Note: the PDK is modified. The flow below ran on ASAP7 with modified .lib files, in which the cells' delays, pin capacitances and power were randomly rescaled. The results are therefore not those of the original ASAP7. The other PDK files (.lef, .gds, wire RC) are unchanged.

$ cat src/rtl/alu_mp_sequencer_pkg.sv
// alu_mp_sequencer_pkg
//   Shared constants for the multi-precision ALU sequencer:
//   - ALUOP_* : 5-bit opcode encodings understood by the 8-bit ALU.
//   - ALUSEQ_ST_* : sequencer FSM state encodings.
package alu_mp_sequencer_pkg;

  typedef logic [4:0] aluop_t;

  // PD1 passes Data1 through without touching flags; it is the idle opcode.
  localparam aluop_t ALUOP_PD1 = 5'h00;
  localparam aluop_t ALUOP_ADD = 5'h01;
  localparam aluop_t ALUOP_SUB = 5'h02;
  localparam aluop_t ALUOP_INC = 5'h03;
  localparam aluop_t ALUOP_DEC = 5'h04;

  localparam logic [2:0] ALUSEQ_ST_IDLE = 3'd0;
  localparam logic [2:0] ALUSEQ_ST_OP   = 3'd1;
  localparam logic [2:0] ALUSEQ_ST_OPW  = 3'd2;
  localparam logic [2:0] ALUSEQ_ST_FIX  = 3'd3;
  localparam logic [2:0] ALUSEQ_ST_FIXW = 3'd4;
  localparam logic [2:0] ALUSEQ_ST_DONE = 3'd5;

endpackage

$ cat src/rtl/alu_mp_sequencer_if.sv
// alu_mp_sequencer_if
//   Bundles the request/response signals of the sequencer and its private
//   link to the 8-bit ALU.
//   Modports:
//     slave  : the sequencer (receives requests, drives the ALU).
//     master : control unit + ALU side (issues requests, returns ALU results).
//   Optional: `define ALUSEQ_OVF_EN adds the o_OF overflow flag.
interface alu_mp_sequencer_if #(
  parameter int MAX_BYTES = 4,
  parameter int LW        = 3
);
  localparam int W = 8 * MAX_BYTES;

  logic          i_Start;
  logic          i_Sub;
  logic [LW-1:0] i_Len;
  logic [W-1:0]  i_A;
  logic [W-1:0]  i_B;
  logic          o_Busy;
  logic          o_Done;
  logic [W-1:0]  o_Result;
  logic          o_C;
  logic          o_Z;
  logic          o_S;
`ifdef ALUSEQ_OVF_EN
  logic          o_OF;
`endif
  logic [4:0]    o_ALUOp;
  logic [7:0]    o_ALUData1;
  logic [7:0]    o_ALUData2;
  logic [7:0]    i_ALUResult;
  logic          i_ALUC;

  modport slave (
    input  i_Start, i_Sub, i_Len, i_A, i_B, i_ALUResult, i_ALUC,
    output o_Busy, o_Done, o_Result, o_C, o_Z, o_S,
`ifdef ALUSEQ_OVF_EN
    output o_OF,
`endif
    output o_ALUOp, o_ALUData1, o_ALUData2
  );

  modport master (
    output i_Start, i_Sub, i_Len, i_A, i_B, i_ALUResult, i_ALUC,
    input  o_Busy, o_Done, o_Result, o_C, o_Z, o_S,
`ifdef ALUSEQ_OVF_EN
    input  o_OF,
`endif
    input  o_ALUOp, o_ALUData1, o_ALUData2
  );

endinterface

$ cat src/rtl/alu_mp_sequencer.sv
// alu_mp_sequencer
//   Multi-precision ADD/SUB sequencer in front of the 8-bit ALU. A request of
//   up to MAX_BYTES bytes is run byte-serially, LSB first; carry/borrow from
//   the previous byte is folded in with a separate INC/DEC fix-up op. Every
//   ALU op takes an issue cycle (outputs registered) and a capture cycle.
//   Ports:
//     i_CLK  : clock, all state changes on posedge
//     i_RST  : asynchronous active-high reset
//     bus    : alu_mp_sequencer_if.slave
//              request  : i_Start, i_Sub, i_Len, i_A, i_B
//              response : o_Busy, o_Done, o_Result, o_C, o_Z, o_S [, o_OF]
//              ALU link : o_ALUOp, o_ALUData1, o_ALUData2, i_ALUResult, i_ALUC
//   Optional: `define ALUSEQ_OVF_EN adds the signed-overflow output o_OF.
module alu_mp_sequencer
  import alu_mp_sequencer_pkg::*;
#(
  parameter int MAX_BYTES = 4,
  parameter int LW        = 3
) (
  input logic               i_CLK,
  input logic               i_RST,
  alu_mp_sequencer_if.slave bus
);

  localparam int W = 8 * MAX_BYTES;

  function automatic logic [7:0] get_byte(input logic [W-1:0] w, input logic [LW-1:0] idx);
    return w[8*int'(idx) +: 8];
  endfunction

  function automatic logic [W-1:0] put_byte(input logic [W-1:0] w, input logic [LW-1:0] idx,
                                            input logic [7:0] b);
    logic [W-1:0] r;
    r = w;
    r[8*int'(idx) +: 8] = b;
    return r;
  endfunction

  // Zero or oversize lengths run the full width.
  function automatic logic [LW-1:0] clamp_len(input logic [LW-1:0] len);
    if (len == '0 || int'(len) > MAX_BYTES) return LW'(MAX_BYTES);
    return len;
  endfunction

  // Control / output state (reset)
  logic [2:0]    state_q, state_d;
  logic [LW-1:0] idx_q, idx_d;
  logic [LW-1:0] len_q, len_d;
  logic          sub_q, sub_d;
  logic          cy_q, cy_d;
  logic          zacc_q, zacc_d;
  aluop_t        aluop_q, aluop_d;
  logic [7:0]    d1_q, d1_d;
  logic [7:0]    d2_q, d2_d;
  logic          done_q, done_d;
  logic [W-1:0]  result_q, result_d;
  logic          c_q, c_d;
  logic          z_q, z_d;
  logic          s_q, s_d;
`ifdef ALUSEQ_OVF_EN
  logic          of_q, of_d;
  logic [7:0]    top_a, top_b;
`endif

  // Operand / working data (no reset; always reloaded on start)
  logic [W-1:0]  a_q, a_d;
  logic [W-1:0]  b_q, b_d;
  logic [W-1:0]  acc_q, acc_d;
  logic [7:0]    r_q, r_d;
  logic          c1_q, c1_d;

  logic          store_en;
  logic          last;
  logic [7:0]    top_r;

  always_comb begin
    state_d  = state_q;
    idx_d    = idx_q;
    len_d    = len_q;
    sub_d    = sub_q;
    cy_d     = cy_q;
    zacc_d   = zacc_q;
    aluop_d  = aluop_q;
    d1_d     = d1_q;
    d2_d     = d2_q;
    done_d   = 1'b0;
    result_d = result_q;
    c_d      = c_q;
    z_d      = z_q;
    s_d      = s_q;
    a_d      = a_q;
    b_d      = b_q;
    acc_d    = acc_q;
    r_d      = r_q;
    c1_d     = c1_q;
    store_en = 1'b0;
    last     = (idx_q == len_q - LW'(1));
    // In DONE idx_q still points at the most significant processed byte.
    top_r    = get_byte(acc_q, idx_q);
`ifdef ALUSEQ_OVF_EN
    of_d     = of_q;
    top_a    = get_byte(a_q, idx_q);
    top_b    = get_byte(b_q, idx_q);
`endif

    case (state_q)
      ALUSEQ_ST_IDLE: begin
        aluop_d = ALUOP_PD1;
        if (bus.i_Start) begin
          a_d     = bus.i_A;
          b_d     = bus.i_B;
          sub_d   = bus.i_Sub;
          len_d   = clamp_len(bus.i_Len);
          idx_d   = '0;
          cy_d    = 1'b0;
          zacc_d  = 1'b1;
          acc_d   = '0;
          state_d = ALUSEQ_ST_OP;
        end
      end
      ALUSEQ_ST_OP: begin
        aluop_d = sub_q ? ALUOP_SUB : ALUOP_ADD;
        d1_d    = get_byte(a_q, idx_q);
        d2_d    = get_byte(b_q, idx_q);
        state_d = ALUSEQ_ST_OPW;
      end
      ALUSEQ_ST_OPW: begin
        aluop_d = ALUOP_PD1;
        r_d     = bus.i_ALUResult;
        c1_d    = bus.i_ALUC;
        if (cy_q) begin
          state_d = ALUSEQ_ST_FIX;
        end else begin
          store_en = 1'b1;
          cy_d     = bus.i_ALUC;
        end
      end
      ALUSEQ_ST_FIX: begin
        aluop_d = sub_q ? ALUOP_DEC : ALUOP_INC;
        d1_d    = r_q;
        d2_d    = 8'h00;
        state_d = ALUSEQ_ST_FIXW;
      end
      ALUSEQ_ST_FIXW: begin
        aluop_d  = ALUOP_PD1;
        store_en = 1'b1;
        // The byte op and its fix-up can never both carry, so OR is exact.
        cy_d     = c1_q | bus.i_ALUC;
      end
      ALUSEQ_ST_DONE: begin
        done_d   = 1'b1;
        result_d = acc_q;
        c_d      = cy_q;
        z_d      = zacc_q;
        s_d      = top_r[7];
`ifdef ALUSEQ_OVF_EN
        if (sub_q) of_d = (top_a[7] != top_b[7]) && (top_r[7] != top_a[7]);
        else       of_d = (top_a[7] == top_b[7]) && (top_r[7] != top_a[7]);
`endif
        state_d  = ALUSEQ_ST_IDLE;
      end
      default: state_d = ALUSEQ_ST_IDLE;
    endcase

    // Byte commit and index advance, folded into the capture transition.
    if (store_en) begin
      acc_d  = put_byte(acc_q, idx_q, bus.i_ALUResult);
      zacc_d = zacc_q & (bus.i_ALUResult == 8'h00);
      if (last) begin
        state_d = ALUSEQ_ST_DONE;
      end else begin
        idx_d   = idx_q + LW'(1);
        state_d = ALUSEQ_ST_OP;
      end
    end
  end

  always_ff @(posedge i_CLK or posedge i_RST) begin
    if (i_RST) begin
      state_q  <= ALUSEQ_ST_IDLE;
      idx_q    <= '0;
      len_q    <= '0;
      sub_q    <= 1'b0;
      cy_q     <= 1'b0;
      zacc_q   <= 1'b0;
      aluop_q  <= ALUOP_PD1;
      d1_q     <= 8'h00;
      d2_q     <= 8'h00;
      done_q   <= 1'b0;
      result_q <= '0;
      c_q      <= 1'b0;
      z_q      <= 1'b0;
      s_q      <= 1'b0;
`ifdef ALUSEQ_OVF_EN
      of_q     <= 1'b0;
`endif
    end else begin
      state_q  <= state_d;
      idx_q    <= idx_d;
      len_q    <= len_d;
      sub_q    <= sub_d;
      cy_q     <= cy_d;
      zacc_q   <= zacc_d;
      aluop_q  <= aluop_d;
      d1_q     <= d1_d;
      d2_q     <= d2_d;
      done_q   <= done_d;
      result_q <= result_d;
      c_q      <= c_d;
      z_q      <= z_d;
      s_q      <= s_d;
`ifdef ALUSEQ_OVF_EN
      of_q     <= of_d;
`endif
    end
  end

  always_ff @(posedge i_CLK) begin
    a_q   <= a_d;
    b_q   <= b_d;
    acc_q <= acc_d;
    r_q   <= r_d;
    c1_q  <= c1_d;
  end

  assign bus.o_Busy     = (state_q != ALUSEQ_ST_IDLE);
  assign bus.o_Done     = done_q;
  assign bus.o_Result   = result_q;
  assign bus.o_C        = c_q;
  assign bus.o_Z        = z_q;
  assign bus.o_S        = s_q;
`ifdef ALUSEQ_OVF_EN
  assign bus.o_OF       = of_q;
`endif
  assign bus.o_ALUOp    = aluop_q;
  assign bus.o_ALUData1 = d1_q;
  assign bus.o_ALUData2 = d2_q;

endmodule

$ cat src/flat_wrapper.sv
// flat-port wrapper written by rule: the top's interface ports become plain ports
module alu_mp_sequencer_flat import alu_mp_sequencer_pkg::*;
#(
  parameter int MAX_BYTES = 4,
  parameter int LW        = 3
)
  (i_CLK, i_RST, bus_i_Start, bus_i_Sub, bus_i_Len, bus_i_A, bus_i_B, bus_i_ALUResult, bus_i_ALUC, bus_o_Busy, bus_o_Done, bus_o_Result, bus_o_C, bus_o_Z, bus_o_S, bus_o_ALUOp, bus_o_ALUData1, bus_o_ALUData2);
  alu_mp_sequencer_if #(.MAX_BYTES(MAX_BYTES), .LW(LW)) bus_i ();
  input logic i_CLK;
  input logic i_RST;
  input wire logic [$bits(bus_i.i_Start)-1:0] bus_i_Start;
  input wire logic [$bits(bus_i.i_Sub)-1:0] bus_i_Sub;
  input wire logic [$bits(bus_i.i_Len)-1:0] bus_i_Len;
  input wire logic [$bits(bus_i.i_A)-1:0] bus_i_A;
  input wire logic [$bits(bus_i.i_B)-1:0] bus_i_B;
  input wire logic [$bits(bus_i.i_ALUResult)-1:0] bus_i_ALUResult;
  input wire logic [$bits(bus_i.i_ALUC)-1:0] bus_i_ALUC;
  output wire logic [$bits(bus_i.o_Busy)-1:0] bus_o_Busy;
  output wire logic [$bits(bus_i.o_Done)-1:0] bus_o_Done;
  output wire logic [$bits(bus_i.o_Result)-1:0] bus_o_Result;
  output wire logic [$bits(bus_i.o_C)-1:0] bus_o_C;
  output wire logic [$bits(bus_i.o_Z)-1:0] bus_o_Z;
  output wire logic [$bits(bus_i.o_S)-1:0] bus_o_S;
  output wire logic [$bits(bus_i.o_ALUOp)-1:0] bus_o_ALUOp;
  output wire logic [$bits(bus_i.o_ALUData1)-1:0] bus_o_ALUData1;
  output wire logic [$bits(bus_i.o_ALUData2)-1:0] bus_o_ALUData2;
  assign bus_i.i_Start = bus_i_Start;
  assign bus_i.i_Sub = bus_i_Sub;
  assign bus_i.i_Len = bus_i_Len;
  assign bus_i.i_A = bus_i_A;
  assign bus_i.i_B = bus_i_B;
  assign bus_i.i_ALUResult = bus_i_ALUResult;
  assign bus_i.i_ALUC = bus_i_ALUC;
  assign bus_o_Busy = bus_i.o_Busy;
  assign bus_o_Done = bus_i.o_Done;
  assign bus_o_Result = bus_i.o_Result;
  assign bus_o_C = bus_i.o_C;
  assign bus_o_Z = bus_i.o_Z;
  assign bus_o_S = bus_i.o_S;
  assign bus_o_ALUOp = bus_i.o_ALUOp;
  assign bus_o_ALUData1 = bus_i.o_ALUData1;
  assign bus_o_ALUData2 = bus_i.o_ALUData2;
  alu_mp_sequencer #(.MAX_BYTES(MAX_BYTES), .LW(LW)) u_core (.i_CLK(i_CLK), .i_RST(i_RST), .bus(bus_i));
endmodule
$ cat config.mk
export PLATFORM = asap7
export DESIGN_NAME = alu_mp_sequencer_flat
export DESIGN_NICKNAME = d
export VERILOG_FILES = /design/src/rtl/alu_mp_sequencer_pkg.sv /design/src/rtl/alu_mp_sequencer_if.sv /design/src/rtl/alu_mp_sequencer.sv /design/src/flat_wrapper.sv
export SDC_FILE = /design/constraint.sdc
export NUM_CORES = 1
export LEC_CHECK = 0
export ABC_CLOCK_PERIOD_IN_PS = 454
export BUFFER_PORTS_ARGS = -buffer_cell BUFx2_ASAP7_75t_R
export CORE_ASPECT_RATIO = 0.9
export CORE_MARGIN = 1.5
export CORE_UTILIZATION = 30
export CORNER = TC
export CTS_BUF_LIST = BUFx16f_ASAP7_75t_R
export CTS_CLUSTER_DIAMETER = 5
export CTS_CLUSTER_SIZE = 12
export DETAILED_ROUTE_END_ITERATION = 16
export PLACE_DENSITY = 0.55
export SYNTH_ARGS = -nofsm -noshare
export SYNTH_HDL_FRONTEND = slang
export SYNTH_SLANG_ARGS = --single-unit
export TC_NLDM_LIB_FILES = /design/modified/asap7sc7p5t_AO_RVT_TT_nldm_211120.lib /design/modified/asap7sc7p5t_INVBUF_RVT_TT_nldm_220122.lib /design/modified/asap7sc7p5t_OA_RVT_TT_nldm_211120.lib /design/modified/asap7sc7p5t_SIMPLE_RVT_TT_nldm_211120.lib /design/modified/asap7sc7p5t_SEQ_RVT_TT_nldm_220123.lib
$ cat constraint.sdc
# times in ps, capacitances in fF
create_clock -name i_CLK -period 454 [get_ports i_CLK]
set_input_delay 45.4 -clock i_CLK [delete_from_list [all_inputs] [get_ports i_CLK]]
set_output_delay 45.4 -clock i_CLK [all_outputs]
set_load 0.5 [all_outputs]
$ cat asap7_excerpts/config.mk
# Excerpt of asap7/config.mk
# The design's config.mk overrides what is set with ?=.
export DONT_USE_CELLS          = *x1p*_ASAP7* *xp*_ASAP7*
export DONT_USE_CELLS          += SDF* ICG*
export PLACE_DENSITY ?= 0.60
export MIN_ROUTING_LAYER       ?= M2
export MIN_CLK_ROUTING_LAYER   ?= M4
export MAX_ROUTING_LAYER       ?= M7
$ cat asap7_excerpts/tech.lef
# Excerpt of asap7/lef/asap7_tech_1x_201209.lef
LAYER M2
  TYPE ROUTING ;
  DIRECTION HORIZONTAL ;
  WIDTH 0.018 ;
  PITCH 0.045 0.036 ;
END M2
LAYER M3
  TYPE ROUTING ;
  DIRECTION VERTICAL ;
  PITCH 0.036 ;
  WIDTH 0.018 ;
END M3
LAYER M4
  TYPE ROUTING ;
  DIRECTION HORIZONTAL ;
  PITCH 0.048 ;
  WIDTH 0.024 ;
END M4
LAYER M5
  TYPE ROUTING ;
  DIRECTION VERTICAL ;
  PITCH 0.048 ;
  WIDTH 0.024 ;
END M5
LAYER M6
  TYPE ROUTING ;
  DIRECTION HORIZONTAL ;
  PITCH 0.064 ;
  WIDTH 0.032 ;
END M6
LAYER M7
  TYPE ROUTING ;
  DIRECTION VERTICAL ;
  PITCH 0.064 ;
  WIDTH 0.032 ;
  TYPE ROUTING ;
  DIRECTION VERTICAL ;
END M7
# Excerpt of asap7/lef/asap7sc7p5t_28_R_1x_220121a.lef
SITE asap7sc7p5t
  CLASS CORE ;
  SIZE 0.054 BY 0.270 ;
END asap7sc7p5t
$ cat asap7_excerpts/setRC.tcl
# Excerpt of asap7/setRC.tcl
# kohm/um and fF/um, for estimates until the routed wires are extracted.
set_layer_rc -layer M2 -resistance 4.62311E-02 -capacitance 1.84542E-01
set_layer_rc -layer M3 -resistance 3.63251E-02 -capacitance 1.53955E-01
set_layer_rc -layer M4 -resistance 2.03083E-02 -capacitance 1.89434E-01
set_layer_rc -layer M5 -resistance 1.93005E-02 -capacitance 1.71593E-01
set_layer_rc -layer M6 -resistance 1.18619E-02 -capacitance 1.76146E-01
set_layer_rc -layer M7 -resistance 1.25311E-02 -capacitance 1.47030E-01
set_wire_rc -signal -resistance 3.23151E-02 -capacitance 1.73323E-01
set_wire_rc -clock -resistance 5.13971E-02 -capacitance 1.44549E-01
$ cat asap7_excerpts/modified/cells.lib
/* Modified .lib (not the original ASAP7 values) */
/* Excerpt of the modified library that the flow read. It holds, for a selection of cell families,
   the type with the most instances after synthesis of run 1. Some cells of the worst setup path
   after synthesis of run 1 are included. Some of that path's arcs have their delay table, with only
   the index points near the path's slews and loads. Where several tables fit an arc's edges, the
   slowest sets its delay; tables that set no delay on this path are left out. Further tables are
   examples, with their first few index points only. All files have the units and conditions of the
   first. Everything else is left out. */
/* /design/modified/asap7sc7p5t_AO_RVT_TT_nldm_211120.lib (modified) */
library (asap7sc7p5t_AO_RVT_TT_nldm_211120) {
  delay_model : table_lookup;
  capacitive_load_unit (1,ff);
  leakage_power_unit : "1pW";
  time_unit : "1ps";
  voltage_unit : "1V";
  nom_voltage : 0.7;
  lu_table_template (delay_template_7x7_x1) {
    variable_1 : input_net_transition;
    variable_2 : total_output_net_capacitance;
  }
  power_lut_template (power_template_7x7_x1) {
    variable_1 : input_transition_time;
    variable_2 : total_output_net_capacitance;
  }
  cell (AO21x1_ASAP7_75t_R) {
    area : 0.08748;
    leakage_power () {
      value : 53.3865;
    }
    pin (Y) {
      direction : output;
      function : "(A1 * A2) + (B)";
      internal_power () {
        related_pin : "B";
        when : "(!A1 * !A2)";
        rise_power (power_template_7x7_x1) {
          index_1 ("5, 10");
          index_2 ("0.72, 1.44, 2.88");
          values ( \
            "0.0960184, 0.0998697, 0.103023", \
            "0.0920664, 0.0957001, 0.0989691" \
          );
        }
      }
    }
    pin (A1) {
      direction : input;
      capacitance : 0.656109;
    }
    pin (A2) {
      direction : input;
      capacitance : 0.672624;
    }
    pin (B) {
      direction : input;
      capacitance : 0.67347;
    }
  }
  cell (AOI21x1_ASAP7_75t_R) {
    area : 0.11664;
    pin (Y) {
      direction : output;
      function : "(!A1 * !B) + (!A2 * !B)";
      timing () {
        related_pin : "B";
        timing_sense : negative_unate;
        timing_type : combinational;
        when : "(A1 * !A2)";
        cell_rise (delay_template_7x7_x1) {
          index_1 ("20, 40");
          index_2 ("0.36, 0.72");
          values ( \
            "13.2079, 15.0294", \
            "17.006, 19.3617" \
          );
        }
      }
    }
    pin (A1) {
      direction : input;
      capacitance : 1.31277;
    }
    pin (A2) {
      direction : input;
      capacitance : 1.13668;
    }
    pin (B) {
      direction : input;
      capacitance : 1.33856;
    }
  }
}
/* /design/modified/asap7sc7p5t_INVBUF_RVT_TT_nldm_220122.lib (modified) */
library (asap7sc7p5t_INVBUF_RVT_TT_nldm_211120) {
  lu_table_template (delay_template_7x7_x1) {
    variable_1 : input_net_transition;
    variable_2 : total_output_net_capacitance;
  }
  cell (BUFx2_ASAP7_75t_R) {
    area : 0.0729;
    leakage_power () {
      value : 65.4845;
    }
    pin (Y) {
      direction : output;
      function : "A";
      timing () {
        related_pin : "A";
        timing_sense : positive_unate;
        timing_type : combinational;
        cell_fall (delay_template_7x7_x1) {
          index_1 ("20, 40");
          index_2 ("5.76, 11.52, 23.04");
          values ( \
            "48.6636, 63.5302, 92.1977", \
            "58.8327, 73.6036, 102.144" \
          );
        }
      }
    }
    pin (A) {
      direction : input;
      capacitance : 0.678534;
    }
  }
  cell (INVx1_ASAP7_75t_R) {
    area : 0.04374;
    leakage_power () {
      value : 30.1837;
    }
    pin (Y) {
      direction : output;
      function : "!A";
      timing () {
        related_pin : "A";
        timing_sense : negative_unate;
        timing_type : combinational;
        cell_rise (delay_template_7x7_x1) {
          index_1 ("5, 10");
          index_2 ("0.72, 1.44, 2.88");
          values ( \
            "10.5679, 15.0571, 23.8305", \
            "13.31, 17.7723, 26.4887" \
          );
        }
      }
    }
    pin (A) {
      direction : input;
      capacitance : 0.582732;
    }
  }
}
/* /design/modified/asap7sc7p5t_OA_RVT_TT_nldm_211120.lib (modified) */
library (asap7sc7p5t_OA_RVT_TT_nldm_211120) {
  lu_table_template (delay_template_7x7_x1) {
    variable_1 : input_net_transition;
    variable_2 : total_output_net_capacitance;
  }
  power_lut_template (power_template_7x7_x1) {
    variable_1 : input_transition_time;
    variable_2 : total_output_net_capacitance;
  }
  cell (OA211x2_ASAP7_75t_R) {
    area : 0.11664;
    pin (Y) {
      direction : output;
      function : "(A1 * B * C) + (A2 * B * C)";
      timing () {
        related_pin : "C";
        timing_sense : positive_unate;
        timing_type : combinational;
        when : "(A1 * A2 * B)";
        cell_fall (delay_template_7x7_x1) {
          index_1 ("20, 40, 80");
          index_2 ("1.44, 2.88");
          values ( \
            "63.156, 69.2672", \
            "74.661, 80.7631", \
            "96.137, 102.338" \
          );
        }
      }
    }
    pin (A1) {
      direction : input;
      capacitance : 0.463687;
    }
    pin (A2) {
      direction : input;
      capacitance : 0.491063;
    }
    pin (B) {
      direction : input;
      capacitance : 0.374121;
    }
    pin (C) {
      direction : input;
      capacitance : 0.384231;
    }
  }
  cell (OA21x2_ASAP7_75t_R) {
    area : 0.10206;
    leakage_power () {
      value : 144.036;
    }
    pin (Y) {
      direction : output;
      function : "(A1 * B) + (A2 * B)";
      internal_power () {
        related_pin : "B";
        when : "(!A1 * A2)";
        rise_power (power_template_7x7_x1) {
          index_1 ("5, 10, 20");
          index_2 ("1.44, 2.88");
          values ( \
            "0.262597, 0.275287", \
            "0.256999, 0.269306", \
            "0.250672, 0.25637" \
          );
        }
      }
    }
    pin (A1) {
      direction : input;
      capacitance : 0.52695;
    }
    pin (A2) {
      direction : input;
      capacitance : 0.555646;
    }
    pin (B) {
      direction : input;
      capacitance : 0.544021;
    }
  }
}
/* /design/modified/asap7sc7p5t_SIMPLE_RVT_TT_nldm_211120.lib (modified) */
library (asap7sc7p5t_SIMPLE_RVT_TT_nldm_211120) {
  lu_table_template (delay_template_7x7_x1) {
    variable_1 : input_net_transition;
    variable_2 : total_output_net_capacitance;
  }
  cell (AND3x1_ASAP7_75t_R) {
    area : 0.08748;
    leakage_power () {
      value : 56.4256;
    }
    pin (Y) {
      direction : output;
      function : "(A * B * C)";
    }
    pin (A) {
      direction : input;
      capacitance : 0.701808;
    }
    pin (B) {
      direction : input;
      capacitance : 0.658088;
    }
    pin (C) {
      direction : input;
      capacitance : 0.657225;
    }
  }
  cell (AND3x2_ASAP7_75t_R) {
    area : 0.10206;
    pin (Y) {
      direction : output;
      function : "(A * B * C)";
      timing () {
        related_pin : "C";
        timing_sense : positive_unate;
        timing_type : combinational;
        cell_fall (delay_template_7x7_x1) {
          index_1 ("10, 20, 40, 80");
          index_2 ("2.88, 5.76, 11.52");
          values ( \
            "24.6949, 30.3653, 40.9476", \
            "28.7984, 34.514, 45.1011", \
            "35.8972, 41.633, 52.1985", \
            "45.82, 51.7125, 62.46" \
          );
        }
      }
    }
    pin (A) {
      direction : input;
      capacitance : 0.702645;
    }
    pin (B) {
      direction : input;
      capacitance : 0.655458;
    }
    pin (C) {
      direction : input;
      capacitance : 0.695096;
    }
  }
  cell (NAND2x1_ASAP7_75t_R) {
    area : 0.08748;
    leakage_power () {
      value : 66.6019;
    }
    pin (Y) {
      direction : output;
      function : "(!A) + (!B)";
      timing () {
        related_pin : "A";
        timing_sense : negative_unate;
        timing_type : combinational;
        cell_rise (delay_template_7x7_x1) {
          index_1 ("5, 10");
          index_2 ("0.72, 1.44, 2.88");
          values ( \
            "15.3581, 19.7451, 28.3017", \
            "17.8969, 22.4279, 30.956" \
          );
        }
      }
    }
    pin (A) {
      direction : input;
      capacitance : 1.21793;
    }
    pin (B) {
      direction : input;
      capacitance : 1.21811;
    }
  }
  cell (NOR2x1_ASAP7_75t_R) {
    area : 0.08748;
    leakage_power () {
      value : 54.1614;
    }
    pin (Y) {
      direction : output;
      function : "(!A * !B)";
      timing () {
        related_pin : "A";
        timing_sense : negative_unate;
        timing_type : combinational;
        cell_rise (delay_template_7x7_x1) {
          index_1 ("5, 10");
          index_2 ("0.72, 1.44");
          values ( \
            "8.73638, 11.3774", \
            "10.1517, 12.8136" \
          );
        }
      }
    }
    pin (A) {
      direction : input;
      capacitance : 1.17159;
    }
    pin (B) {
      direction : input;
      capacitance : 1.1901;
    }
  }
  cell (OR3x1_ASAP7_75t_R) {
    area : 0.08748;
    leakage_power () {
      value : 76.0656;
    }
    pin (Y) {
      direction : output;
      function : "(A) + (B) + (C)";
      timing () {
        related_pin : "A";
        timing_sense : positive_unate;
        timing_type : combinational;
        cell_rise (delay_template_7x7_x1) {
          index_1 ("5, 10");
          index_2 ("0.72, 1.44");
          values ( \
            "21.6867, 26.6749", \
            "24.4181, 29.3969" \
          );
        }
      }
    }
    pin (A) {
      direction : input;
      capacitance : 0.751216;
    }
    pin (B) {
      direction : input;
      capacitance : 0.702389;
    }
    pin (C) {
      direction : input;
      capacitance : 0.702752;
    }
  }
  cell (TIEHIx1_ASAP7_75t_R) {
    area : 0.04374;
    leakage_power () {
      value : 0.754076;
    }
    pin (H) {
      direction : output;
      function : "1";
    }
  }
  cell (XOR2x2_ASAP7_75t_R) {
    area : 0.16038;
    leakage_power () {
      value : 189.043;
    }
    pin (Y) {
      direction : output;
      function : "(A * !B) + (!A * B)";
      timing () {
        related_pin : "A";
        timing_sense : positive_unate;
        timing_type : combinational;
        when : "!B";
        cell_rise (delay_template_7x7_x1) {
          index_1 ("5, 10");
          index_2 ("1.44, 2.88, 5.76");
          values ( \
            "37.8516, 44.2711, 55.273", \
            "39.8338, 46.2489, 57.2506" \
          );
        }
      }
    }
    pin (A) {
      direction : input;
      capacitance : 0.893212;
    }
    pin (B) {
      direction : input;
      capacitance : 0.94287;
    }
  }
}
/* /design/modified/asap7sc7p5t_SEQ_RVT_TT_nldm_220123.lib (modified) */
library (asap7sc7p5t_SEQ_RVT_TT_nldm_220123) {
  lu_table_template (delay_template_7x7) {
    variable_1 : input_net_transition;
    variable_2 : total_output_net_capacitance;
  }
  power_lut_template (passive_power_template_7x1) {
    variable_1 : input_transition_time;
  }
  cell (DFFASRHQNx1_ASAP7_75t_R) {
    area : 0.37908;
    pin (QN) {
      direction : output;
      function : "IQN";
      timing () {
        related_pin : "CLK";
        timing_sense : non_unate;
        timing_type : rising_edge;
        cell_fall (delay_template_7x7) {
          index_1 ("5, 10");
          index_2 ("0.72, 1.44, 2.88");
          values ( \
            "80.0439, 88.9435, 102.841", \
            "82.6625, 91.5826, 105.486" \
          );
        }
      }
    }
    pin (CLK) {
      direction : input;
      capacitance : 0.541592;
    }
    pin (D) {
      direction : input;
      capacitance : 0.657164;
    }
    pin (RESETN) {
      direction : input;
      capacitance : 0.865554;
    }
    pin (SETN) {
      direction : input;
      capacitance : 1.26296;
    }
    ff (IQN,IQNN) {
      clear : "!SETN";
      clocked_on : "CLK";
      next_state : "!D";
      preset : "!RESETN";
    }
  }
  cell (DFFHQNx1_ASAP7_75t_R) {
    area : 0.2916;
    leakage_power () {
      value : 117.166;
    }
    pin (QN) {
      direction : output;
      function : "IQN";
    }
    pin (CLK) {
      direction : input;
      capacitance : 0.555441;
      internal_power () {
        when : "(!D * !QN)";
        fall_power (passive_power_template_7x1) {
          index_1 ("5, 10");
          values ( \
            "0.803372, 0.798567" \
          );
        }
      }
    }
    pin (D) {
      direction : input;
      capacitance : 0.653822;
    }
    ff (IQN,IQNN) {
      clocked_on : "CLK";
      next_state : "!D";
    }
  }
}
# results with the modified .lib
== Cells and area after synthesis of run 1, for the excerpt's cell types ==
{| class="wikitable"
|+ Instances and area
! cell !! count !! total area (µm²)
|-
| INVx1 || 143 || 6.255
|-
| DFFHQNx1 || 105 || 30.618
|-
| AO21x1 || 105 || 9.185
|-
| NAND2x1 || 72 || 6.299
|-
| DFFASRHQNx1 || 67 || 25.398
|-
| OA21x2 || 65 || 6.634
|-
| NOR2x1 || 45 || 3.937
|-
| BUFx2 || 41 || 2.989
|-
| OA211x2 || 37 || 4.316
|-
| AND3x1 || 37 || 3.237
|-
| XOR2x2 || 4 || 0.642
|-
| OR3x1 || 4 || 0.350
|-
| AND3x2 || 2 || 0.204
|-
| AOI21x1 || 1 || 0.117
|-
| TIEHIx1 || 1 || 0.044
|-
| other types (19) || 77 || 8.544
|-
| all cells || 806 || 108.767
|}

== Cell delays on the worst setup path before layout of run 1 ==
No wires, ideal clock.

* Kind: register -> register
* Clock arrival at the launching flip-flop: 0.0 ps

{| class="wikitable"
|+ Arcs
! cell !! arc !! edges !! input slew (ps) !! fanout !! load capacitance (fF) !! arc delay (ps) !! output arrival (ps)
|-
| DFFASRHQNx1 || CLK -> QN || rise -> fall || 0.0 || 3 || 2.08 || 92.5 || 92.5
|-
| BUFx3 || A -> Y || fall -> fall || 49.6 || 10 || 7.48 || 58.6 || 151.2
|-
| AND3x2 || C -> Y || fall -> fall || 33.8 || 7 || 5.16 || 38.3 || 189.4
|-
| AND2x2 || B -> Y || fall -> fall || 23.5 || 8 || 5.89 || 37.6 || 227.0
|-
| BUFx2 || A -> Y || fall -> fall || 26.8 || 10 || 8.71 || 59.7 || 286.7
|-
| OA211x2 || C -> Y || fall -> fall || 50.9 || 1 || 1.34 || 80.0 || 366.7
|-
| AOI21x1 || B -> Y || fall -> rise || 23.4 || 1 || 0.66 || 15.4 || 382.2
|}

* Data arrival time: 382.2 ps
* Required time: 410.5 ps
* Setup slack: 28.3 ps

# results with the modified .lib
==> run summary, run 1 <==
The fraction of final layout cells with drive strength greater than 1 was 39.9%. Following the worst setup path forward leads to its endpoint at u_core.bus.o_S. In this run the worst setup path begins at u_core.state_q[1]. Sequential cells were found to cover 51.5% of the synthesized design area. Based on the critical path, the design can be clocked at up to 2300 MHz. For the finished layout, the period the worst path requires is 435 ps. The count of buffers inserted at the top-level ports was 135. Dominant combinational cell family by area after synthesis: compound AO/OA/AOI/OAI gates.

Counting flops and latches in the post-synthesis netlist gives 172. Counting instances, the worst hold path has a depth of 4. Before antenna repair, the detailed router went through 4 iterations. The signal on the critical path passes through BUFx3 > INVx3 > OR3x1 > INVx3 > BUFx6f > OA211x2 > AO21x1. Root cell of the clock tree: BUFx16f.

The congestion estimate from routability-driven global placement came to 0.538. Summing the areas of all fa, ha and maj instances in the mapped netlist gives 0% of the synthesized area. The tools report the final number of hold-violating endpoints as 0.

For the DRC violation total after the first TritonRoute iteration, the log shows 163. The total routed wire length on the M2 layer is 1.15 mm. The clock latency on the worst-skew pair is 106 ps, and the wire length on M4 is 189 microns. The number of global-route vias before repair was 7375; the fraction of the mapped netlist area in compound gates was 23.8%. The tools report the final global-route overflow total as 0. Post-synthesis xor/xnor area fraction: 0.590%. Ranked by total cell area, the synthesized netlist is headed by DFFHQNx1 (28%), DFFASRHQNx1 (23%), AO21x1 (8.4%). The logs give 0 ps for the setup TNS and 38.0% for the relative max-transition margin. In this run the power density over the cells is 21300 nW/um^2. The share of synthesized area in the top cell type comes to 28.2%. The core region is 357 sq um. The count of non-filler cells in the finished layout is 1294, and the layout overhead on the synthesized area is 32.2%. Class of the most critical hold timing path: in -> reg. By startpoint and endpoint, the worst setup path is classified as reg -> reg. The completed layout was analyzed and its total power is 3.07 mW.

The startpoint of the worst register-to-register path is u_core.state_q[1]. For the warning count from the yosys run, the log shows 1. For the routed wire length, the log shows 2.60 mm. Broken down by cell family, the worst path's largest delay share belongs to buffers and inverters. The maximum resistive drop on vdd is 8.00 mV. The net count of the finished layout is 1229. The HPWL after detailed placement came out at 1.88 mm. Clock tree synthesis inserted a total of 17 buffers. The worst register-to-register path ends at u_core.bus.o_S.

The setup skew after layout came out at 10.4 ps. At the pin with the least slew margin, the transition time is 198 ps. The biggest fanout along the worst timing path was 21. The layout has 1804 filler cells.

STA classifies the critical path startpoint as a flop. A synthesized cell averages 0.135 sq um. The mean routed wirelength per cell works out to 2.01 microns. The flow ran to the end, and the final reports show no timing, DRC or antenna violations.

The aggregate global-route resource usage came out at 6.44%. The data required time at the worst endpoint was 527 ps. The number of buffers and inverters on the critical path is 4.

The critical path capture point type is a flop. Setup repair after global routing left no endpoint under its margin. Number of instances in the synthesized netlist: 806.

For the total die area, the log shows 486 sq um. The cell type contributing the most total cell area after synthesis was DFFHQNx1. At the placement stage, the worst setup path has a slack of 34.4 ps. The leakage power figure was 62.3 nW; the number of sinks handled by clock tree synthesis was 172.

Cell repeated most along the worst path: INVx3. The number of cells on the critical path is 7. The final number of setup-violating endpoints came out at 0. The logs give 0 for the post-detailed-route count of antenna-violating nets and 8167 for the total vias in the final route.

The area share of and/or/nand/nor cells after synthesis came out at 14.4%. The netlist uses 34 different library cells. Summing all non-filler instances in the final layout gives an area of 144 sq um. During I/O placement, the number of pins put on the boundary was 138. The share of flip-flops with an asynchronous set or reset was 39.0%; the final worst setup slack was 19.4 ps. The run gives 0 as the number of max-slew violations in the final report. Most frequent cell after synthesis: INVx1. Final-layout worst hold slack: 6.90 ps.

Setup slack on the worst reg-to-reg path comes out at 19 ps. Clock transition at the registers of the reported paths: 22 ps. By count the netlist is led by INVx1 (143), AO21x1 (105), DFFHQNx1 (105).

Among all stages on the critical path, the largest delay is contributed by DFFASRHQNx1. After detailed routing, the number of remaining DRC violations is 0. Data arrives at the worst endpoint at 508 ps. The number of antenna diodes in the final layout is 0. The post-synthesis cell area is 109 sq um, and the fraction of the cycle the final worst path needs is 95.7%. The longest clock path from root to sink contains 2 buffers.

The die is 23.1 microns wide. The predominant post-synthesis flop cell was DFFHQNx1. TritonCTS built the clock tree.

The max-cap check violation count is 0. The H-tree was split into 4 levels. The die is 21.1 microns tall. For this configuration, the core starts out at a cell density of 30.5%. The maximum single-stage delay on the critical path was 101 ps; the pin count of the biggest net entering global routing was 33.

Row generation in the floorplan step produced 66 rows. Counting cells, the worst reg-to-reg path comes to 7. The first-pass GRT wire length was 3.97 mm; the core occupancy in the finished layout was 40.3%.

Using the TritonRoute via totals, the vias-per-cell ratio works out to 6.31. Once placement completed, the tool counted placed cells totaling 1123. The logs give 1.17 mm for the routed wire length on M3 and 125 sq um for the total cell area at the placement stage.
per-layer routing:
layer	vias to the layer above	share of wire, %	track usage (%)
M7	-	0	0
M6	0	0	0
M5	0	3.4	1.60
M4	78	7.3	2.13
M3	363	45	12.0
M2	4449	44	15.8
M1	3277	-	-
power by group:
part           total [mW]  internal [mW]  switching (mW)
clock network       0.636          0.393           0.243
logic                1.21          0.669           0.542
registers            1.22           1.11           0.114
total                3.07           2.17           0.899
placed cells by master, fill, tap and decap left out, types with 3 or more instances in the layout:
master	count
OAI22x1	4
XOR2x2	4
DFFASRHQNx1	67
NAND2x1	72
BUFx3	27
AND3x1	37
BUFx16f	17
INVx3	4
DFFHQNx1	105
INVx6	3
AO32x1	35
OA211x2	37
AND2x2	8
AO21x1	105
INVx1	142
NOR2x1	45
BUFx6f	10
OR3x1	4
CKINVDCx5p33	3
OA21x2	65
TIEHIx1	67
BUFx2	271
worst register-to-register path, stage by stage, from the launching register on:
cell and delay [ps]:
DFFASRHQNx1 101, BUFx3 50, INVx3 20, OR3x1 65, INVx3 41, BUFx6f 60, OA211x2 52, AO21x1 18
final cells by class:
| type | instances | area [sq um] | area share (%) |
|---|---|---|---|
| clock buffer | 17 | 5.45 | 3.79 |
| sequential | 172 | 56.0 | 38.9 |
| inverter | 145 | 6.44 | 4.48 |
| tie | 69 | 3.02 | 2.10 |
| clock inverter | 15 | 3.05 | 2.12 |
| timing repair buffer | 309 | 23.8 | 16.5 |
| tap | 132 | 3.85 | 2.68 |
| multi-input combinational | 435 | 42.2 | 29.3 |
state kept, by name, indices dropped and copies added (netlist names):
signal and flops:
u_core.a_q 32, u_core.acc_q 32, u_core.b_q 32, u_core.bus.o_Result 32
u_core.bus.o_ALUData1 8, u_core.bus.o_ALUData2 8, u_core.r_q 8, u_core.bus.o_ALUOp 3
u_core.idx_q 3, u_core.len_q 3, u_core.state_q 3, u_core.bus.o_C 1
u_core.bus.o_Done 1, u_core.bus.o_S 1, u_core.bus.o_Z 1, u_core.c1_q 1
u_core.cy_q 1, u_core.sub_q 1, u_core.zacc_q 1
kinds of logic after synthesis:
logic type,Yosys count
AO/OA/AOI/OAI,254
XOR/XNOR,4
buffers and inverters,197
flip-flops,172
other,2
AND/OR/NAND/NOR,177
worst min path at each step:
stage,startpoint,endpoint
after CTS,bus_i_A[15],u_core.a_q[15]
after floorplan,bus_i_ALUResult[6],u_core.r_q[6]
after detailed placement,bus_i_B[20],u_core.b_q[20]
after global placement,bus_i_B[20],u_core.b_q[20]
after global routing,bus_i_B[8],u_core.b_q[8]
final,bus_i_B[8],u_core.b_q[8]
repair_timing:
| action | in CTS | in global routing |
|---|---|---|
| hold endpoints to repair | 140 | 0 |
| setup buffers | 3 | 0 |
| setup endpoints to repair | 1 | 1 |
| pin swaps | 0 | 0 |
| hold buffers | 136 | 0 |
| resized for setup | 4 | 2 |
(Power assumes the default switching activity.)
==> inputs of run 2 (changes only) <==
CORE_MARGIN = default   (was 1.5)
GPL_TIMING_DRIVEN = 0   (was default)
# results with the modified .lib
==> run summary, run 2 (synthesis results as in run 1) <==
The maximum single-stage delay on the critical path was 100 ps (was 101 ps); the number of global-route vias before repair was 7842 (was 7375). The pin count of the biggest net entering global routing is 27 (was 33), and the number of vias per cell after detailed routing is 6.39 (was 6.31). The class of the most critical hold timing path was in -> reg (unchanged). The post-placement cell count is 1143 (was 1123).

The critical path capture point type was a flop (unchanged). The total power per unit cell area came out at 21400 nW/um^2 (was 21300 nW/um^2). Final number of hold-violating endpoints: 0 (unchanged). For the wire length on M4, the log shows 212 microns (was 189 microns). TritonCTS built the clock tree.

The logs give 8376 (was 8167) for the total vias in the final route and 518 ps (was 508 ps) for the data arrival time of the critical path. Total routed wire length on the M2 layer: 1.18 mm (was 1.15 mm). The slack of the worst reg-to-reg path was 12 ps (was 19 ps). The diode insertion count for antenna repair was 0 (unchanged); the max-cap check violation count was 0 (unchanged).

Number of levels in the clock H-tree: 4 (unchanged). For the total DRC errors in the routed layout, the log shows 0 (unchanged). The cell at the slowest stage of the critical path was DFFASRHQNx1 (unchanged).

Cell Chain, Critical Path: BUFx6f > INVx3 > OR3x1 > INVx3 > BUFx3 > NAND2x1 > OA21x2 (was BUFx3 > INVx3 > OR3x1 > INVx3 > BUFx6f > OA211x2 > AO21x1). The placer congestion estimate is 0.549 (was 0.538), and the routed wire length on M3 is 1.21 mm (was 1.17 mm). First-pass GRT wire length: 4.10 mm (was 3.97 mm). The initial core utilization is 30.5% (unchanged). The worst-margin pin slew came out at 110 ps (was 198 ps). The final global-route overflow total came out at 0 (unchanged). The root cell of the clock tree is BUFx16f (unchanged). The tools report the aggregate global-route resource usage as 7.38% (was 6.44%). Fraction of the cycle the final worst path needs: 97.3% (was 95.7%). The minimum clock period after layout works out to 442 ps (was 435 ps). The run gives 138 (unchanged) as the top-level I/O count.

The height of the chip is 20.1 microns (was 21.1 microns). Mean routed wirelength per cell: 2.05 microns (was 2.01 microns). The run gives 65.6% (was 38.0%) as the relative max-transition margin.

For the number of detailed-route iterations in the first pass, the log shows 4 (unchanged). The startpoint type of the worst setup path is a flop (unchanged). Cell repeated most along the worst path: INVx3 (unchanged). The number of sinks handled by clock tree synthesis was 172 (unchanged); the die span in x was 22.1 microns (was 23.1 microns). The data required time at the worst endpoint was 530 ps (was 527 ps).

Layout overhead on the synthesized area: 33.1% (was 32.2%). The routed wire length was 2.69 mm (was 2.60 mm). The clock latency on the worst-skew pair is 108 ps (was 106 ps), and the number of buffers between clock root and the deepest sink is 2 (unchanged).

The run finished with clean final reports. Leading cell type in the layout, fill and taps excluded: BUFx2 (unchanged). The tools report the post-detailed-route count of antenna-violating nets as 0 (unchanged). The count of buffers inserted at the top-level ports came out at 135 (unchanged).

The tools report the maximum resistive drop on vdd as 6.84 mV (was 8.00 mV). The net count of the finished layout is 1245 (was 1229). The clock transition at the registers of the reported paths works out to 22 ps (about the same). Setup repair after global routing could not meet its margin everywhere. The tools report the number of max-slew violations in the final report as 0 (unchanged). The leakage power figure came out at 63.4 nW (was 62.3 nW).

The total CTS buffers was 17 (unchanged); the placeable core region was 357 sq um (unchanged). DRC violation total after the first TritonRoute iteration: 125 (was 163). The setup TNS is 0 ps (unchanged), and the number of rows created at floorplan is 66 (unchanged). The fraction of final layout cells with drive strength greater than 1 was 40.7% (was 39.9%); the setup skew after layout was 11.9 ps (was 10.4 ps). For the maximum clock rate, the log shows 2260 MHz (was 2300 MHz). The tools report the HPWL after detailed placement as 1.98 mm (was 1.88 mm). The biggest fanout along the worst timing path works out to 10 (was 21).

The logs give 1310 (was 1294) for the count of non-filler cells in the finished layout and 443 sq um (was 486 sq um) for the total die area. The final number of setup-violating endpoints is 0 (unchanged). Most used cells in the layout excluding fill and tap cells: BUFx2 (299), INVx1 (143), AO21x1 (105), DFFHQNx1 (105), NAND2x1 (72) (was BUFx2 (271), INVx1 (142), AO21x1 (105), DFFHQNx1 (105), NAND2x1 (72)). The start-to-end type of the worst setup path was reg -> reg (unchanged).
[run 2: final cells by class]
| type | count | area [sq um] |
|---|---|---|
| Tap cell | 132 | 3.85 |
| Multi-Input combinational cell | 435 | 42.3 |
| Fill cell | 1860 | 212 |
| Clock buffer | 18 | 5.77 |
| Buffer | 51 | 4.40 |
| Sequential cell | 172 | 56.0 |
| Clock inverter | 14 | 2.11 |
| Timing Repair Buffer | 274 | 20.8 |
| Tie cell | 69 | 3.02 |
| Inverter | 145 | 6.43 |
[run 2: worst max-delay path: cells and delay by family (launching register included)]
kind,cells,cell delay (ps)
compound gates,1,39
buf+inv,4,191
flops,1,100
simple gates,2,80
[run 2: routing by layer]
layer | part of all wire, % | track usage, %
M6 | 0 | 0
M7 | 0 | 0
M5 | 3.1 | 1.78
M2 | 44 | 18.4
M4 | 7.9 | 2.31
M3 | 45 | 13.8
[run 2: worst paths after layout]
kind / from / to / depth (start not counted)
worst min-delay path: bus_i_A[29] / u_core.a_q[29] / 4
worst min register to register: u_core.zacc_q / u_core.zacc_q / 1
min in group asynchronous: i_RST / u_core.bus.o_ALUData1[0] / 5
worst max-delay path: u_core.state_q[1] / u_core.bus.o_Result[0] / 7
max in group asynchronous: i_RST / u_core.len_q[0] / 6
worst max register to register: u_core.state_q[1] / u_core.bus.o_Result[0] / 7
[run 2: repair_timing]
item	4_1_cts	5_1_grt
cloned	1	1
resized for setup	7	10
setup buffers	4	3
endpoints found under the hold margin	131	0
hold buffers	127	0
endpoints found under the setup margin	13	69
[run 2: power breakdown]
part | switching, mW | internal (mW) | leakage (nW) | total, mW
registers | 0.116 | 1.11 | 18.0 | 1.22
logic | 0.556 | 0.682 | 40.0 | 1.24
clock network | 0.235 | 0.406 | 5.35 | 0.640
total | 0.907 | 2.19 | 63.4 | 3.10
[run 2: metrics by stage]
step | total power, mW | setup WS, ps | area (sq um) | hold WS (ps) | utilization, %
floorplan | 2.18 | 28.3 | 112 | 49.5 | -
global placement | 2.43 | -21.6 | 125 | 75.2 | 35.1
detailed placement | 2.44 | -24.3 | 126 | 75.4 | 35.4
CTS | 3.10 | -0.804 | 144 | 0.174 | 40.4
global route | 3.20 | -0.327 | 145 | 0.0443 | 40.5
finish | 3.10 | 12.3 | 145 | 1.88 | 40.5
==> inputs of run 3 (changes only) <==
CORE_ASPECT_RATIO = default   (was 0.9)
REMOVE_ABC_BUFFERS = 1   (was default)
# results with the modified .lib
==> run summary, run 3 (synthesis results as in run 1) <==
The total DRC errors in the routed layout came out at 0 (unchanged). The run gives 0 (unchanged) as the diode insertion count for antenna repair. The clock share of power was 20.9% (was 20.6%).

Post-detailed-route count of antenna-violating nets: 0 (unchanged). TritonCTS built the clock tree. The routed wire length is 2.62 mm (was 2.69 mm), and the placeable core region is 359 sq um (was 357 sq um). For the max-cap check violation count, the log shows 0 (unchanged). Setup repair after global routing left no endpoint under its margin. The leading cell type in the layout, fill and taps excluded is BUFx2 (unchanged). The DRC violation total after the first TritonRoute iteration was 188 (was 125); the setup skew after layout was 11.1 ps (was 11.9 ps). The tools report the final number of setup-violating endpoints as 0 (unchanged).

Root cell of the clock tree: BUFx16f (unchanged). The logs give 70 (was 66) for the number of rows created at floorplan and 3.18 mW (was 3.10 mW) for the overall power consumption. The logs give 0 (unchanged) for the final global-route overflow total and 4 (unchanged) for the number of levels in the clock H-tree. For the number of sinks handled by clock tree synthesis, the log shows 172 (unchanged). The startpoint type of the worst setup path is a flop (unchanged). The height of the chip works out to 21.0 microns (was 20.1 microns). Leakage power figure: 65.6 nW (was 63.4 nW).

The total power per unit cell area came out at 21400 nW/um^2 (about the same). The run finished with clean final reports. The logs give 6.52 mV (was 6.84 mV) for the maximum resistive drop on vdd and 38.3% (was 39.4%) for the share of power burned in registers. Number of buffers between clock root and the deepest sink: 2 (unchanged).

The worst-margin pin slew was 254 ps (was 110 ps); the fraction of the cycle the final worst path needs was 97.0% (was 97.3%). The net count of the finished layout came out at 1250 (was 1245). The HPWL after detailed placement is 1.66 mm (was 1.98 mm), and the clock transition at the registers of the reported paths is 23 ps (was 22 ps). The start-to-end type of the worst setup path is reg -> reg (unchanged). The tools report the number of max-slew violations in the final report as 0 (unchanged). Biggest fanout along the worst timing path: 24 (was 10). Most used cells in the layout excluding fill and tap cells: BUFx2 (278), INVx1 (139), AO21x1 (106) (was BUFx2 (299), INVx1 (143), AO21x1 (105), DFFHQNx1 (105), NAND2x1 (72)).

Critical path capture point type: a flop (unchanged). The fraction of final layout cells with drive strength greater than 1 is 41.5% (was 40.7%), and the clock latency on the worst-skew pair is 111 ps (was 108 ps). The logs give 514 ps (was 518 ps) for the data arrival time of the critical path and 38 (was 27) for the pin count of the biggest net entering global routing. The core occupancy in the finished layout was 41.3% (was 40.5%); the layout overhead on the synthesized area was 36.5% (was 33.1%). Dominant delay contributor by cell family on the critical path: flip-flops (was buffers and inverters). Buffer and inverter count on the worst path: 2 (was 4).

The placer congestion estimate came out at 0.541 (was 0.549). Class of the most critical hold timing path: in -> reg (unchanged). The minimum clock period after layout is 441 ps (was 442 ps). Cell repeated most along the worst path: BUFx12f (was INVx3). The total CTS buffers was 17 (unchanged). Relative contribution of combinational cells to total power: 40.8% (was 39.9%).

Cell at the slowest stage of the critical path: DFFASRHQNx1 (unchanged). Cell Chain, Critical Path: AND3x4 > AND2x4 > BUFx12f > BUFx12f > OA211x2 > AOI21x1 (was BUFx6f > INVx3 > OR3x1 > INVx3 > BUFx3 > NAND2x1 > OA21x2). The number of vias per cell after detailed routing was 6.26 (was 6.39). For the total vias in the final route, the log shows 8286 (was 8376). The relative max-transition margin came out at 20.7% (was 65.6%).

The count of buffers inserted at the top-level ports is 135 (unchanged), and the filler cell count is 1769 (was 1860). The number of detailed-route iterations in the first pass was 4 (unchanged). The initial core utilization is 30.3% (was 30.5%).

The logs give 7838 (was 7842) for the number of global-route vias before repair and 443 sq um (about the same) for the total die area. Top-level I/O count: 138 (unchanged). For the maximum clock rate, the log shows 2270 MHz (was 2260 MHz). Maximum single-stage delay on the critical path: 132 ps (was 100 ps). The die span in x was 21.0 microns (was 22.1 microns); the data required time at the worst endpoint was 528 ps (was 530 ps). The cell-internal power was 2.24 mW (was 2.19 mW); the switching part of the total was 29.7% (was 29.2%). The final number of hold-violating endpoints was 0 (unchanged); the mean routed wirelength per cell was 1.98 microns (was 2.05 microns).

The run gives 4.05 mm (was 4.10 mm) as the first-pass GRT wire length. Switching power: 0.945 mW (was 0.907 mW). The aggregate global-route resource usage was 7.42% (was 7.38%).
## run 3: area by class of cell
type                    instances  area, sq um  area share, %
clock inverters                15         3.73           2.51
tie cells                      69         3.02           2.03
flip-flops and latches        172         56.0           37.7
multi-input cells             438         42.9           28.9
repair buffers                327         26.8           18.0
inverters                     145         6.52           4.39
well taps                     140         4.08           2.75
clock buffers                  17         5.45           3.67
## run 3: what timing repair did
| action | 4_1_cts | 5_1_grt |
|---|---|---|
| resized for setup | 14 | 5 |
| pin swaps | 5 | 2 |
| hold buffers | 142 | 0 |
| cloned | 3 | 1 |
| setup buffers | 33 | 2 |
| setup endpoints to repair | 160 | 63 |
| hold endpoints to repair | 158 | 0 |
## run 3: layer usage
layer,up-vias,track usage (%),routed length (microns)
M7,-,0,0
M6,0,0,1
M5,2,2.01,83
M4,96,2.57,204
M3,381,14.7,1250
M2,4482,17.0,1080
M1,3325,-,-
## run 3: path summary, 6_finish.rpt
path	start	to	slack [ps]	cells after the start
hold / removal	bus_i_A[27]	u_core.a_q[27]	4	4
setup / recovery	u_core.state_q[1]	u_core.len_q[2]	13	6
setup reg to reg	u_core.state_q[1]	u_core.len_q[2]	13	6
min in group asynchronous	i_RST	u_core.bus.o_Result[19]	33	5
hold reg to reg	u_core.len_q[2]	u_core.len_q[2]	91	1
max in group asynchronous	i_RST	u_core.bus.o_ALUData1[2]	319	6
## run 3: worst min-delay path: cells and delay by family
family | cells | cell delay, ps
AO/OA/AOI/OAI | 1 | 18
buffers and inverters | 2 | 52
AND/OR/NAND/NOR | 1 | 18
## run 3: power by group through the flow
stage               sequential [mW]  clock [mW]  combinational, mW
floorplan                      1.28           0              0.868
global placement               1.29           0               1.08
detailed placement             1.27           0               1.15
CTS                            1.22       0.670               1.31
global route                   1.23       0.685               1.36
finish                         1.22       0.664               1.30
## run 3: stage by stage
step / TNS, ps / setup slack (ps) / hold WS [ps] / instance area, sq um / cells
floorplan: -28963 / -384 / 49.5 / 108 / 821
global placement: -49567 / -519 / 75.1 / 122 / 1096
detailed placement: -24150 / -273 / 57.9 / 126 / 1117
CTS: 0 / 0.517 / 0.644 / 149 / 1327
global route: 0 / 1.53 / 1.69 / 148 / 1323
finish: 0 / 13.4 / 3.79 / 148 / 1323
